## config.mk

```make
export PLATFORM = ihp-sg13g2
export DESIGN_NAME = receiver
export DESIGN_NICKNAME = d
export VERILOG_FILES = /design/src/rtl/hamming_pkg.sv /design/src/rtl/hamming_syndrome.sv /design/src/rtl/receiver.sv
export SDC_FILE = /design/constraint.sdc
export NUM_CORES = 1
export LEC_CHECK = 0
export BUFFER_PORTS_ARGS = -buffer_cell sg13g2_buf_2
export CAP_MARGIN = 20
export CORE_MARGIN = 25
export CORE_UTILIZATION = 49
export DETAILED_ROUTE_END_ITERATION = 10
export HOLD_SLACK_MARGIN = 0.06
export PLACE_DENSITY = 0.82
export RECOVER_POWER = 100
export SYNTH_ARGS = -nofsm -noshare
export SYNTH_HDL_FRONTEND = slang
export SYNTH_HIERARCHICAL = 1
export SYNTH_SLANG_ARGS = --single-unit
```

## constraint.sdc

```tcl
create_clock -name clk -period 1.05 [get_ports clk]
set_input_delay 0.0525 -clock clk [delete_from_list [all_inputs] [get_ports clk]]
set_output_delay 0.0525 -clock clk [all_outputs]
set_load 0.01 [all_outputs]
```

## src/rtl/hamming_pkg.sv

```systemverilog
// Shared SECDED Hamming(16,11) definitions used by both ends of the link.
// Holds codeword/data widths, the data-position table, the decoded output
// layout and a data-extraction helper so encoder and decoder cannot diverge.
package hamming_pkg;

    localparam int unsigned CW_W      = 16;
    localparam int unsigned DATA_W    = 11;
    localparam int unsigned SYN_W     = 4;
    localparam int unsigned FLAG_CORR = 11;
    localparam int unsigned FLAG_DBL  = 12;

    // Codeword position of data bit d[k], k = 0..10, packed 4 bits per entry (d[0] in the LSBs)
    localparam logic [DATA_W*4-1:0] DATA_POS = {
        4'd15, 4'd14, 4'd13, 4'd12, 4'd11, 4'd10, 4'd9, 4'd7, 4'd6, 4'd5, 4'd3
    };

    // Decoder verdict for one codeword
    typedef enum logic [1:0] {
        DEC_CLEAN  = 2'd0,
        DEC_SINGLE = 2'd1,
        DEC_DOUBLE = 2'd2
    } dec_class_e;

    // Decoded output word; flag bit positions line up with FLAG_CORR / FLAG_DBL
    typedef struct packed {
        logic [2:0]        rsvd;
        logic              dbl_err;
        logic              corrected;
        logic [DATA_W-1:0] data;
    } rcv_out_t;

    // Pull the 11 data bits out of a codeword (mirrors DATA_POS)
    function automatic logic [DATA_W-1:0] extract_data(input logic [CW_W-1:0] cw);
        return {cw[15], cw[14], cw[13], cw[12], cw[11], cw[10],
                cw[9],  cw[7],  cw[6],  cw[5],  cw[3]};
    endfunction

endpackage

```

## src/rtl/hamming_syndrome.sv

```systemverilog
// Combinational syndrome / overall-parity generator for a Hamming(16,11) codeword.
// Ports:
//   cw     in   16  codeword
//   syn_c  out  4   XOR of the indices i (1..15) where cw[i] = 1
//   par_c  out  1   XOR of all 16 codeword bits
module hamming_syndrome
    import hamming_pkg::*;
(
    input  logic [CW_W-1:0]  cw,
    output logic [SYN_W-1:0] syn_c,
    output logic             par_c
);

    // Syndrome bit b covers every position whose index has bit b set
    localparam logic [CW_W-1:0] MASK0 = 16'hAAAA;
    localparam logic [CW_W-1:0] MASK1 = 16'hCCCC;
    localparam logic [CW_W-1:0] MASK2 = 16'hF0F0;
    localparam logic [CW_W-1:0] MASK3 = 16'hFF00;

    always_comb begin
        syn_c    = '0;
        syn_c[0] = ^(cw & MASK0);
        syn_c[1] = ^(cw & MASK1);
        syn_c[2] = ^(cw & MASK2);
        syn_c[3] = ^(cw & MASK3);
        par_c    = ^cw;
    end

endmodule

```

## src/rtl/receiver.sv

```systemverilog
// SECDED Hamming(16,11) decoder: accepts one codeword every clock, corrects
// single-bit errors, flags double-bit errors and emits data plus status.
// Parameters:
//   PIPE_IN    1 = register symb_in before decoding (latency 2), 0 = latency 1
// Configuration macro:
//   RCV_CORRECTION_EN  defined   -> single errors are corrected
//                      undefined -> detect-only: raw data, out[11] still flags it
// Ports:
//   symb_in     in   16  codeword, sampled every clock
//   out         out  16  {3'b0, dbl_err, corrected, data[10:0]} (registered)
//   clk         in   1   clock, rising edge
//   reset       in   1   asynchronous active-low reset
//   read_ready  out  1   high while out holds a decoded codeword (registered)
module receiver
    import hamming_pkg::*;
#(
    parameter int unsigned PIPE_IN = 1
) (
    input  logic [CW_W-1:0] symb_in,
    output logic [CW_W-1:0] out,
    input  logic            clk,
    input  logic            reset,
    output logic            read_ready
);

    localparam int unsigned VLD_D = 1 + PIPE_IN;

    logic [CW_W-1:0]  cw;
    logic [SYN_W-1:0] syn;
    logic             par;
    logic [VLD_D-1:0] vld;
    dec_class_e       dec_class;
    rcv_out_t         dec_word;

    // Optional input register
    generate
        if (PIPE_IN != 0) begin : g_pipe_in
            logic [CW_W-1:0] cw_q;

            always_ff @(posedge clk or negedge reset) begin
                if (!reset) begin
                    cw_q <= '0;
                end else begin
                    cw_q <= symb_in;
                end
            end

            assign cw = cw_q;
        end else begin : g_no_pipe_in
            assign cw = symb_in;
        end
    endgenerate

    hamming_syndrome u_syndrome (
        .cw    (cw),
        .syn_c (syn),
        .par_c (par)
    );

    // Classify: odd overall parity means exactly one flip (syndrome 0 -> bit 0)
    always_comb begin
        dec_class = DEC_CLEAN;
        if (par) begin
            dec_class = DEC_SINGLE;
        end else if (syn != '0) begin
            dec_class = DEC_DOUBLE;
        end
    end

    // Extract data, with the flagged bit repaired when correction is built in
    always_comb begin
        dec_word           = '0;
        dec_word.data      = extract_data(cw);
        dec_word.corrected = 1'b0;
        dec_word.dbl_err   = 1'b0;
        case (dec_class)
            DEC_SINGLE: begin
`ifdef RCV_CORRECTION_EN
                dec_word.data = extract_data(cw ^ (CW_W'(1) << syn));
`endif
                dec_word.corrected = 1'b1;
            end
            DEC_DOUBLE: begin
                dec_word.dbl_err = 1'b1;
            end
            default: begin
                dec_word.corrected = 1'b0;
            end
        endcase
    end

    // Output register
    always_ff @(posedge clk or negedge reset) begin
        if (!reset) begin
            out <= '0;
        end else begin
            out <= dec_word;
        end
    end

    // Valid shift register: fills with ones after reset, read_ready is its tail
    always_ff @(posedge clk or negedge reset) begin
        if (!reset) begin
            vld <= '0;
        end else begin
            vld <= VLD_D'({vld, 1'b1});
        end
    end

    assign read_ready = vld[VLD_D-1];

endmodule

```

==> results of run 1 <==
per-stage QoR:
step / power (W) / area [sq um] / util, % / setup WS, ns
global placement: 0.00194 / 2280 / 60.4 / 0.109
floorplan: 0.00185 / 1980 / - / 0.143
CTS: 0.00240 / 2650 / 70.2 / 0.000165
global route: 0.00249 / 2670 / 70.8 / -0.0298
detailed placement: 0.00196 / 2280 / 60.4 / -0.00169
finish: 0.00239 / 2670 / 70.8 / 0.0292
final timing paths:
check | endpoint | startpoint | cells past startpoint | slack, ns
hold / removal | vld[1] | vld[0] | 0 | 0.20
setup / recovery | out[12] | cw[10] | 5 | 0.03
hold reg to reg | vld[1] | vld[0] | 0 | 0.20
max in group asynchronous | cw[14] | reset | 3 | 0.35
setup reg to reg | out[12] | cw[10] | 5 | 0.03
min in group asynchronous | cw[4] | reset | 2 | 0.42
power groups by stage:
stage | clock network, W | logic, W | registers [W]
6_report | 0.000414 | 0.000291 | 0.00169
5_1_grt | 0.000475 | 0.000318 | 0.00169
4_1_cts | 0.000422 | 0.000291 | 0.00169
3_5_place_dp | 0 | 0.000250 | 0.00171
3_3_place_gp | 0 | 0.000240 | 0.00170
2_1_floorplan | 0 | 0.000132 | 0.00172
layer usage:
metal	global-route usage, %	vias up
Metal1	-	347
Metal2	11.2	280
Metal3	4.96	8
Metal4	0	0
Metal5	0	-
repair_timing:
| item | in CTS | in global routing |
|---|---|---|
| setup endpoints to repair | 1 | 2 |
| setup buffers | 1 | 2 |
| hold buffers | 17 | 0 |
| pin swaps | 3 | 9 |
| gates resized for setup | 0 | 3 |
| endpoints found under the hold margin | 18 | 0 |
cells in the final DEF, fill, tap and decap left out, drive strengths merged:
cell type / instances
buf: 49
dfrbpq: 31
xnor2: 21
dlygate4sd3: 17
xor2: 5
tielo: 3
nor4: 1
nor2: 1
inv: 1
tiehi: 1
critical path, delay by kind of cell, from the launching register on:
| kind | cells | cell delay [ns] |
|---|---|---|
| xor gates and xnor gates | 4 | 0.66 |
| DFF | 1 | 0.20 |
| and+or+nand+nor | 1 | 0.05 |
logic make-up after synthesis:
family / after synthesis / share of synthesized area, %
xor+xnor: 26 / 19.2
other cells: 2 / 0.740
flops: 31 / 77.4
simple gates: 2 / 1.48
buf+inv: 3 / 1.11
cell type report:
type	count	area [sq um]
Tie cell	4	29.0
Sequential cell	31	1520
Clock buffer	9	81.6
Fill cell	161	1100
Clock inverter	1	5.44
Multi-Input combinational cell	28	406
Timing Repair Buffer	57	624
flip-flops by register name, indices dropped and copies added, names as in the netlist:
name,flops
out,13
vld,2
cw,16
==> impl_metrics.json, run 1 <==
{
  "p_int_w": 0.00200,
  "critical_path_class": "reg2reg",
  "clkPwrFrac_pct": 17.3,
  "tns_ns": 0,
  "grt_pass1_vias": 669,
  "drive_above_1_share_pct": 33.8,
  "start_util_pct": 52.0,
  "metal2_length_mm": 2.02,
  "end_kind": "register",
  "avgSynthCellArea_sq_um": 30.6,
  "io_buffers": 31,
  "tapCellCount": 0,
  "tightest_slew_ns": 0.212,
  "critPathMaxFanout": 2,
  "dr.max_layer_used": "Metal4",
  "yosysSeqAreaShare_pct": 77.4,
  "drc": 0,
  "setup_viol_count_final": 0,
  "holdWs_ns": 0.204,
  "place_inst": 100,
  "slowest_stage": "dfrbpq_2",
  "h-tree-depth": 3,
  "synthTopCellsByCount": "31 x dfrbpq_1, 21 x xnor2_1, 5 x xor2_1",
  "wl_metal3_mm": 1.21,
  "dp_hpwl_mm": 2.41,
  "power_frac_comb_pct": 12.2,
  "outcome": "completed",
  "crit_top_cell": "xnor2_1",
  "synth_area_leader_cell": "dfrbpq_1",
  "skew_ns": 0.00502,
  "grt_antenna_before_repair": 0,
  "io_pins": 35,
  "synth_top_area_share_pct": 77.4,
  "clock-sinks": 31,
  "first_pass_iters": 4,
  "diodes": 0,
  "grtUsageTotal_pct": 3.85,
  "fin_crit_ns": 1.02,
  "synthDistinctLibCells": 8,
  "synth_most_common_cell": "dfrbpq_1",
  "maxCapViolations": 0,
  "min_path_type": "reg2reg",
  "max_stage_delay_ns": 0.20,
  "cts_max_path_buffers": 2,
  "routedWlPerCell_um": 24.9,
  "setup.worst_path.start_class": "register",
  "place_congestion": 0.503,
  "max_slew_margin_pct": 91.5,
  "swShare_pct": 16.6,
  "chipHeight_um": 113,
  "drv_slew": 0,
  "grt_pass1_wl_mm": 4.89,
  "antenna_left": 0,
  "viasPerCell": 4.88,
  "period_share_pct": 97.2,
  "clk_pin_slew_ns": 0.05,
  "ys.flop_type": "dfrbpq_1",
  "synth_area_leaders": "dfrbpq_1 77%, xnor2_1 16%, xor2_1 3.7%",
  "grt_setup_unrepaired": "true",
  "pwr_density_cell_nw_per_um2": 897,
  "ys_ff_latch": 31,
  "drv_fanout": 0,
  "syn_to_final_growth_pct": 36.2,
  "die_w_um": 113,
  "peakVddDrop_mv": 4.60,
  "num_vias": 635,
  "crit_arrival_ns": 1.13,
  "cts-buffers-inserted": 9,
  "drt_iter0_drc": 48,
  "seq_power_share_pct": 70.5,
  "yosysWarnings": 4,
  "drt_wl_total_mm": 3.24,
  "p_switching_w": 0.000397,
  "core_sq_um": 3770,
  "clock-root-buffer": "buf_2",
  "p_leak_nw": 90.9,
  "overflow": 0,
  "required_ns": 1.16,
  "metal4_length_um": 16,
  "clk_latency_ns": 0.23,
  "syn_area_sq_um": 1960,
  "grt_max_degree": 9,
  "cts_tree": "done",
  "dieArea_sq_um": 12800,
  "max_freq_mhz": 980,
  "fin_nets": 149,
  "path_cells": "xor2_1 -> xnor2_1 -> xnor2_1 -> xnor2_1 -> nor2_1",
  "rows": 16,
  "synth_cells": 64,
  "hold_violations": 0,
  "post_layout_nonfiller_instances": 130
}
Note: power is estimated with default switching activity, not from simulation.
==> inputs of run 2 (changes only) <==
Settings changed: CORE_UTILIZATION 49 to 45, PLACE_DENSITY 0.82 to 0.76.
Clock period 1.05 ns to 0.9 ns, I/O delays scaled along.
==> run 2 against run 1 <==
Compared with the run above: the run now ends with negative setup slack unresolved; critical endpoint unchanged; power is 17% higher; non-clock buffer count is 3 higher; die area is 4.9% higher; final area is 0.95% higher.
==> impl_metrics.json, run 2 (synthesized netlist as in run 1, its figures left out) <==
{
  "outcome": "complete, but fails checks",
  "violations": "negative setup slack",
  "grt_pass1_wl_mm": 5.09,
  "hold_violations": 0,
  "clk_pin_slew_ns": 0.05,
  "final_cell_mix": "40 x buf_2, 26 x dfrbpq_1, 21 x xnor2_1",
  "cts_max_path_buffers": 2,
  "max_stage_delay_ns": 0.20,
  "dp_hpwl_mm": 2.34,
  "pre_cts_slack_ns": -0.0241,
  "setup_ws_ns": -0.0528,
  "maxCapViolations": 0,
  "p_int_w": 0.00234,
  "cts_tree": "done",
  "chipHeight_um": 116,
  "clkPwrFrac_pct": 17.5,
  "p_switching_w": 0.000472,
  "seq_power_share_pct": 70.2,
  "core_sq_um": 4190,
  "setup.worst_path.start_class": "register",
  "top_usage_layer": "Metal2",
  "peakVddDrop_mv": 4.36,
  "totalPowerFinal_w": 0.00281,
  "clock-sinks": 31,
  "io_pins": 35,
  "holdWs_ns": 0.214,
  "antenna_left": 0,
  "grtUsagemetal2_pct": 10.7,
  "pwr_density_cell_nw_per_um2": 1040,
  "path_cells": "xnor2_1 -> buf_1 -> buf_1 -> xor2_1 -> xnor2_1 -> nor4_2 -> nor2_1",
  "fin_crit_ns": 0.953,
  "largest_register_ffs": 16,
  "place_congestion": 0.497,
  "drt_wl_total_mm": 3.22,
  "critical_path_class": "reg2reg",
  "drt_iter0_drc": 34,
  "power_frac_comb_pct": 12.3,
  "diodes": 0,
  "grt_setup_unrepaired": "true",
  "min_path_type": "reg2reg",
  "end_kind": "register",
  "num_vias": 619,
  "drive_above_1_share_pct": 34.6,
  "clock-root-buffer": "buf_2",
  "required_ns": 1.01,
  "p_leak_nw": 116,
  "fin_nets": 152,
  "clk_latency_ns": 0.22,
  "crit_arrival_ns": 1.06,
  "grt_pass1_vias": 694,
  "drv_fanout": 0,
  "period_share_pct": 106,
  "skew_ns": 0.00562,
  "routedWlPerCell_um": 24.2,
  "start_util_pct": 46.8,
  "max_slew_margin_pct": 90.9,
  "critPathMaxFanout": 3,
  "io_buffers": 31,
  "h-tree-depth": 3,
  "die_w_um": 116,
  "mostFrequentLayoutCell": "buf_2",
  "drc": 0,
  "first_pass_iters": 4,
  "setup_viol_count_final": 2,
  "grt_util_metal4_pct": 0,
  "tightest_slew_ns": 0.228,
  "rows": 17,
  "use_metal3_pct": 4.29,
  "drv_slew": 0,
  "max_freq_mhz": 1050,
  "overflow": 0,
  "grt_antenna_before_repair": 0,
  "tapCellCount": 0,
  "syn_to_final_growth_pct": 37.5,
  "viasPerCell": 4.65,
  "cts-buffers-inserted": 9,
  "slowest_stage": "dfrbpq_2",
  "grt_max_degree": 9,
  "swShare_pct": 16.8,
  "tns_ns": -0.0772,
  "grtUsageTotal_pct": 3.56,
  "dieArea_sq_um": 13500
}
run 2: power groups by stage:
stage	combinational (W)	clock (W)	sequential, W
2_1_floorplan	0.000154	0	0.00200
3_3_place_gp	0.000291	0	0.00198
3_5_place_dp	0.000298	0	0.00199
4_1_cts	0.000344	0.000488	0.00197
5_1_grt	0.000382	0.000564	0.00197
6_report	0.000345	0.000491	0.00197
run 2: worst max-delay path, delay by kind of cell, from the launching register on:
kind,cells,cell delay (ns)
XOR/XNOR,3,0.32
flip-flops,1,0.20
AND/OR/NAND/NOR,2,0.14
buffers and inverters,2,0.17
run 2: worst paths after layout:
| kind | startpoint | to | slack, ns | cells after the start |
|---|---|---|---|---|
| worst max-delay path | cw[15] | out[12] | -0.05 | 7 |
| worst min-delay path | vld[0] | vld[1] | 0.21 | 0 |
| worst max register to register | cw[15] | out[12] | -0.05 | 7 |
| worst min register to register | vld[0] | vld[1] | 0.21 | 0 |
| max in group asynchronous | reset | vld[1] | 0.18 | 3 |
| min in group asynchronous | reset | out[9] | 0.42 | 2 |
run 2: routing by layer:
layer   wire length (um)  up-vias
Metal1                 -      353
Metal2              2180      266
Metal3              1040        0
Metal4                 0        0
Metal5                 0        -
run 2: per-stage QoR:
step	instances	cell area [sq um]	utilization (%)
after detailed placement	105	2320	55.2
after global routing	133	2700	64.3
after CTS	132	2690	64.1
after global placement	105	2320	55.2
final	133	2700	64.3
after floorplan	66	1980	-
run 2: final cells by class:
| cell class | count | area (sq um) |
|---|---|---|
| tie cells | 4 | 29.0 |
| flip-flops and latches | 31 | 1530 |
| clock buffers | 9 | 81.6 |
| fillers | 193 | 1500 |
| multi-input cells | 28 | 406 |
| clock inverters | 1 | 5.44 |
| repair buffers | 60 | 646 |
run 2: repair_timing:
action,in CTS,in global routing
setup buffers,0,1
endpoints found under the hold margin,17,0
gates resized for setup,4,1
pin swaps,7,9
setup endpoints to repair,2,2
hold buffers,17,0
==> inputs of run 3 (changes only) <==
Settings changed: ABC_AREA set to 1, CORE_MARGIN 25 to 24, CORE_UTILIZATION 45 to 46, SKIP_LAST_GASP set to 1.
==> run 3 against run 2 <==
Compared with the run above: global-route usage increased by 0.26 points; die area increased by 0.90%; first-iteration DRC count decreased by 12%; combinational power increased by 30%; sequential share of layout area decreased by 5.3 points; worst hold slack got worse by 0.016 ns; the run still ends with negative setup slack unresolved; clock-buffer cell count unchanged; largest power group unchanged.
==> impl_metrics.json, run 3 <==
{
  "cts_tree": "done",
  "pre_cts_slack_ns": -0.0950,
  "cts-buffers-inserted": 9,
  "mostFrequentLayoutCell": "buf_2",
  "skew_ns": 0.00586,
  "final_cell_mix": "44 x buf_2, 28 x dfrbpq_1, 24 x xnor2_1",
  "violations": "negative setup slack",
  "critPathTopFamily": "XOR/XNOR gates",
  "maxCapViolations": 0,
  "antenna_left": 0,
  "dp_hpwl_mm": 2.42,
  "drv_fanout": 0,
  "ff2ff_path_depth": 9,
  "drt_iter0_drc": 30,
  "slowest_stage": "dfrbpq_2",
  "synthTopCellsByCount": "31 x dfrbpq_1, 24 x xnor2_1, 12 x nand2_1",
  "tightest_slew_ns": 0.215,
  "largest_register_ffs": 16,
  "syn_to_final_growth_pct": 37.4,
  "die_w_um": 117,
  "end_kind": "register",
  "nFillCells": 211,
  "max_freq_mhz": 935,
  "viasPerCell": 4.62,
  "grt_pass1_wl_mm": 5.34,
  "clk_latency_ns": 0.23,
  "synth_most_common_cell": "dfrbpq_1",
  "drc": 0,
  "register_area_sq_um": 1520,
  "fin_crit_ns": 1.07,
  "holdPathEnd": "vld[1]",
  "pwr_density_cell_nw_per_um2": 970,
  "synth_cells": 85,
  "setup_ws_ns": -0.170,
  "post_layout_nonfiller_instances": 161,
  "rows": 17,
  "drive_above_1_share_pct": 36.0,
  "tapCellCount": 0,
  "place_area_sq_um": 2520,
  "setup_viol_count_final": 2,
  "synth_top_area_share_pct": 70.3,
  "chipHeight_um": 117,
  "grt_pass1_vias": 831,
  "period_share_pct": 119,
  "ys_ff_latch": 31,
  "hold_violations": 0,
  "first_pass_iters": 4,
  "critPathMaxFanout": 3,
  "overflow": 0,
  "num_vias": 744,
  "multi_input_area_sq_um": 624,
  "max_slew_margin_pct": 91.4,
  "routedWlPerCell_um": 22.1,
  "place_inst": 126,
  "hold_depth": 0,
  "r2r_start": "cw[14]",
  "p_leak_nw": 109,
  "h-tree-depth": 3,
  "synth_area_leader_cell": "dfrbpq_1",
  "fin_nets": 180,
  "peakVddDrop_mv": 8.51,
  "setup.worst_path.start_class": "register",
  "r2r_setup_slack_ns": -0.17,
  "ys.flop_type": "dfrbpq_1",
  "drt_wl_total_mm": 3.56,
  "outcome": "complete, but fails checks",
  "clock-sinks": 31,
  "fin_util_pct": 67.8,
  "synth_area_leaders": "dfrbpq_1 70%, xnor2_1 16%, xor2_1 4.7%",
  "grtUsageTotal_pct": 3.82,
  "io_buffers": 31,
  "holdCritStartpoint": "vld[0]",
  "grt_antenna_before_repair": 0,
  "worst-path-buf-inv": 2,
  "place_congestion": 0.496,
  "avgSynthCellArea_sq_um": 25.4,
  "critical_path_class": "reg2reg",
  "drv_slew": 0,
  "synthDistinctLibCells": 10,
  "yosysSeqAreaShare_pct": 70.3,
  "crit_top_cell": "nand2_2",
  "cts_max_path_buffers": 2,
  "core_sq_um": 4380,
  "crit_arrival_ns": 1.18,
  "clk_pin_slew_ns": 0.05,
  "timing.rr.end": "out[12]",
  "postLayoutCellArea_sq_um": 2970,
  "clock-root-buffer": "buf_2",
  "syn_area_sq_um": 2160,
  "diodes": 0,
  "grt_max_degree": 9,
  "path_cells": "xnor2_1 -> buf_2 -> buf_1 -> xor2_1 -> nand2_2 -> nand2_2 -> nand2_2 -> nand2_2 -> a21oi_2",
  "max_stage_delay_ns": 0.20,
  "yosysWarnings": 4,
  "grt_setup_unrepaired": "true",
  "dieArea_sq_um": 13600,
  "min_path_type": "reg2reg",
  "start_util_pct": 49.3,
  "required_ns": 1.01,
  "io_pins": 35
}
## run 3: changes by cell type in the layout (fill, tap and decap cells not counted), sizes merged
cell / previous run / this run
nand2: 0 / 15
buf: 52 / 59
xnor2: 21 / 24
xor2: 5 / 7
a21oi: 0 / 1
nor2: 1 / 2
nor4: 1 / 0
## run 3: timing repair
action                                 4_1_cts  5_1_grt
resized for setup                            1        8
setup endpoints to repair                    2        2
setup buffers                                3        5
pin swaps                                    9        5
endpoints found under the hold margin       19        0
hold buffers                                17        0
## run 3: logic make-up after synthesis
| group | after synthesis | synth area share (%) |
|---|---|---|
| XOR/XNOR | 31 | 20.8 |
| buffers and inverters | 3 | 1.01 |
| AO/OA/AOI/OAI | 1 | 0.672 |
| AND/OR/NAND/NOR | 17 | 6.55 |
| other | 2 | 0.672 |
| flip-flops | 31 | 70.3 |
## run 3: per-layer routing
layer / track usage (%) / wire length (um) / vias up
Metal5: 0 / 0 / -
Metal4: 0 / 13 / 0
Metal3: 5.59 / 1360 / 3
Metal2: 10.2 / 2180 / 309
Metal1: - / - / 432
## run 3: cell type report
cell class | instances | area share, %
Clock buffer | 9 | 2.75
Clock inverter | 1 | 0.183
Timing Repair Buffer | 67 | 23.7
Sequential cell | 31 | 51.3
Multi-Input combinational cell | 49 | 21.0
Tie cell | 4 | 0.978
## run 3: how the worst max path moves through the flow
stage	startpoint	to	cells past startpoint
finish	cw[14]	out[12]	9
global placement	cw[14]	out[12]	7
detailed placement	cw[14]	out[12]	7
floorplan	cw[15]	out[12]	7
CTS	cw[14]	out[12]	6
global route	cw[14]	out[12]	9
## run 3: where the power goes
group,switching (W),total (W),internal [W]
clock network,0.000271,0.000469,0.000198
registers,0.0000254,0.00196,0.00193
logic,0.000215,0.000449,0.000234
total,0.000512,0.00288,0.00237
## run 3: metrics by stage
stage | hold WS [ns] | TNS, ns | power (W)
2_1_floorplan | 0.0772 | 0 | 0.00220
3_3_place_gp | 0.136 | -0.0305 | 0.00233
3_5_place_dp | 0.136 | -0.161 | 0.00234
4_1_cts | 0.200 | -0.0471 | 0.00286
5_1_grt | 0.205 | -0.429 | 0.00300
6_report | 0.198 | -0.316 | 0.00288
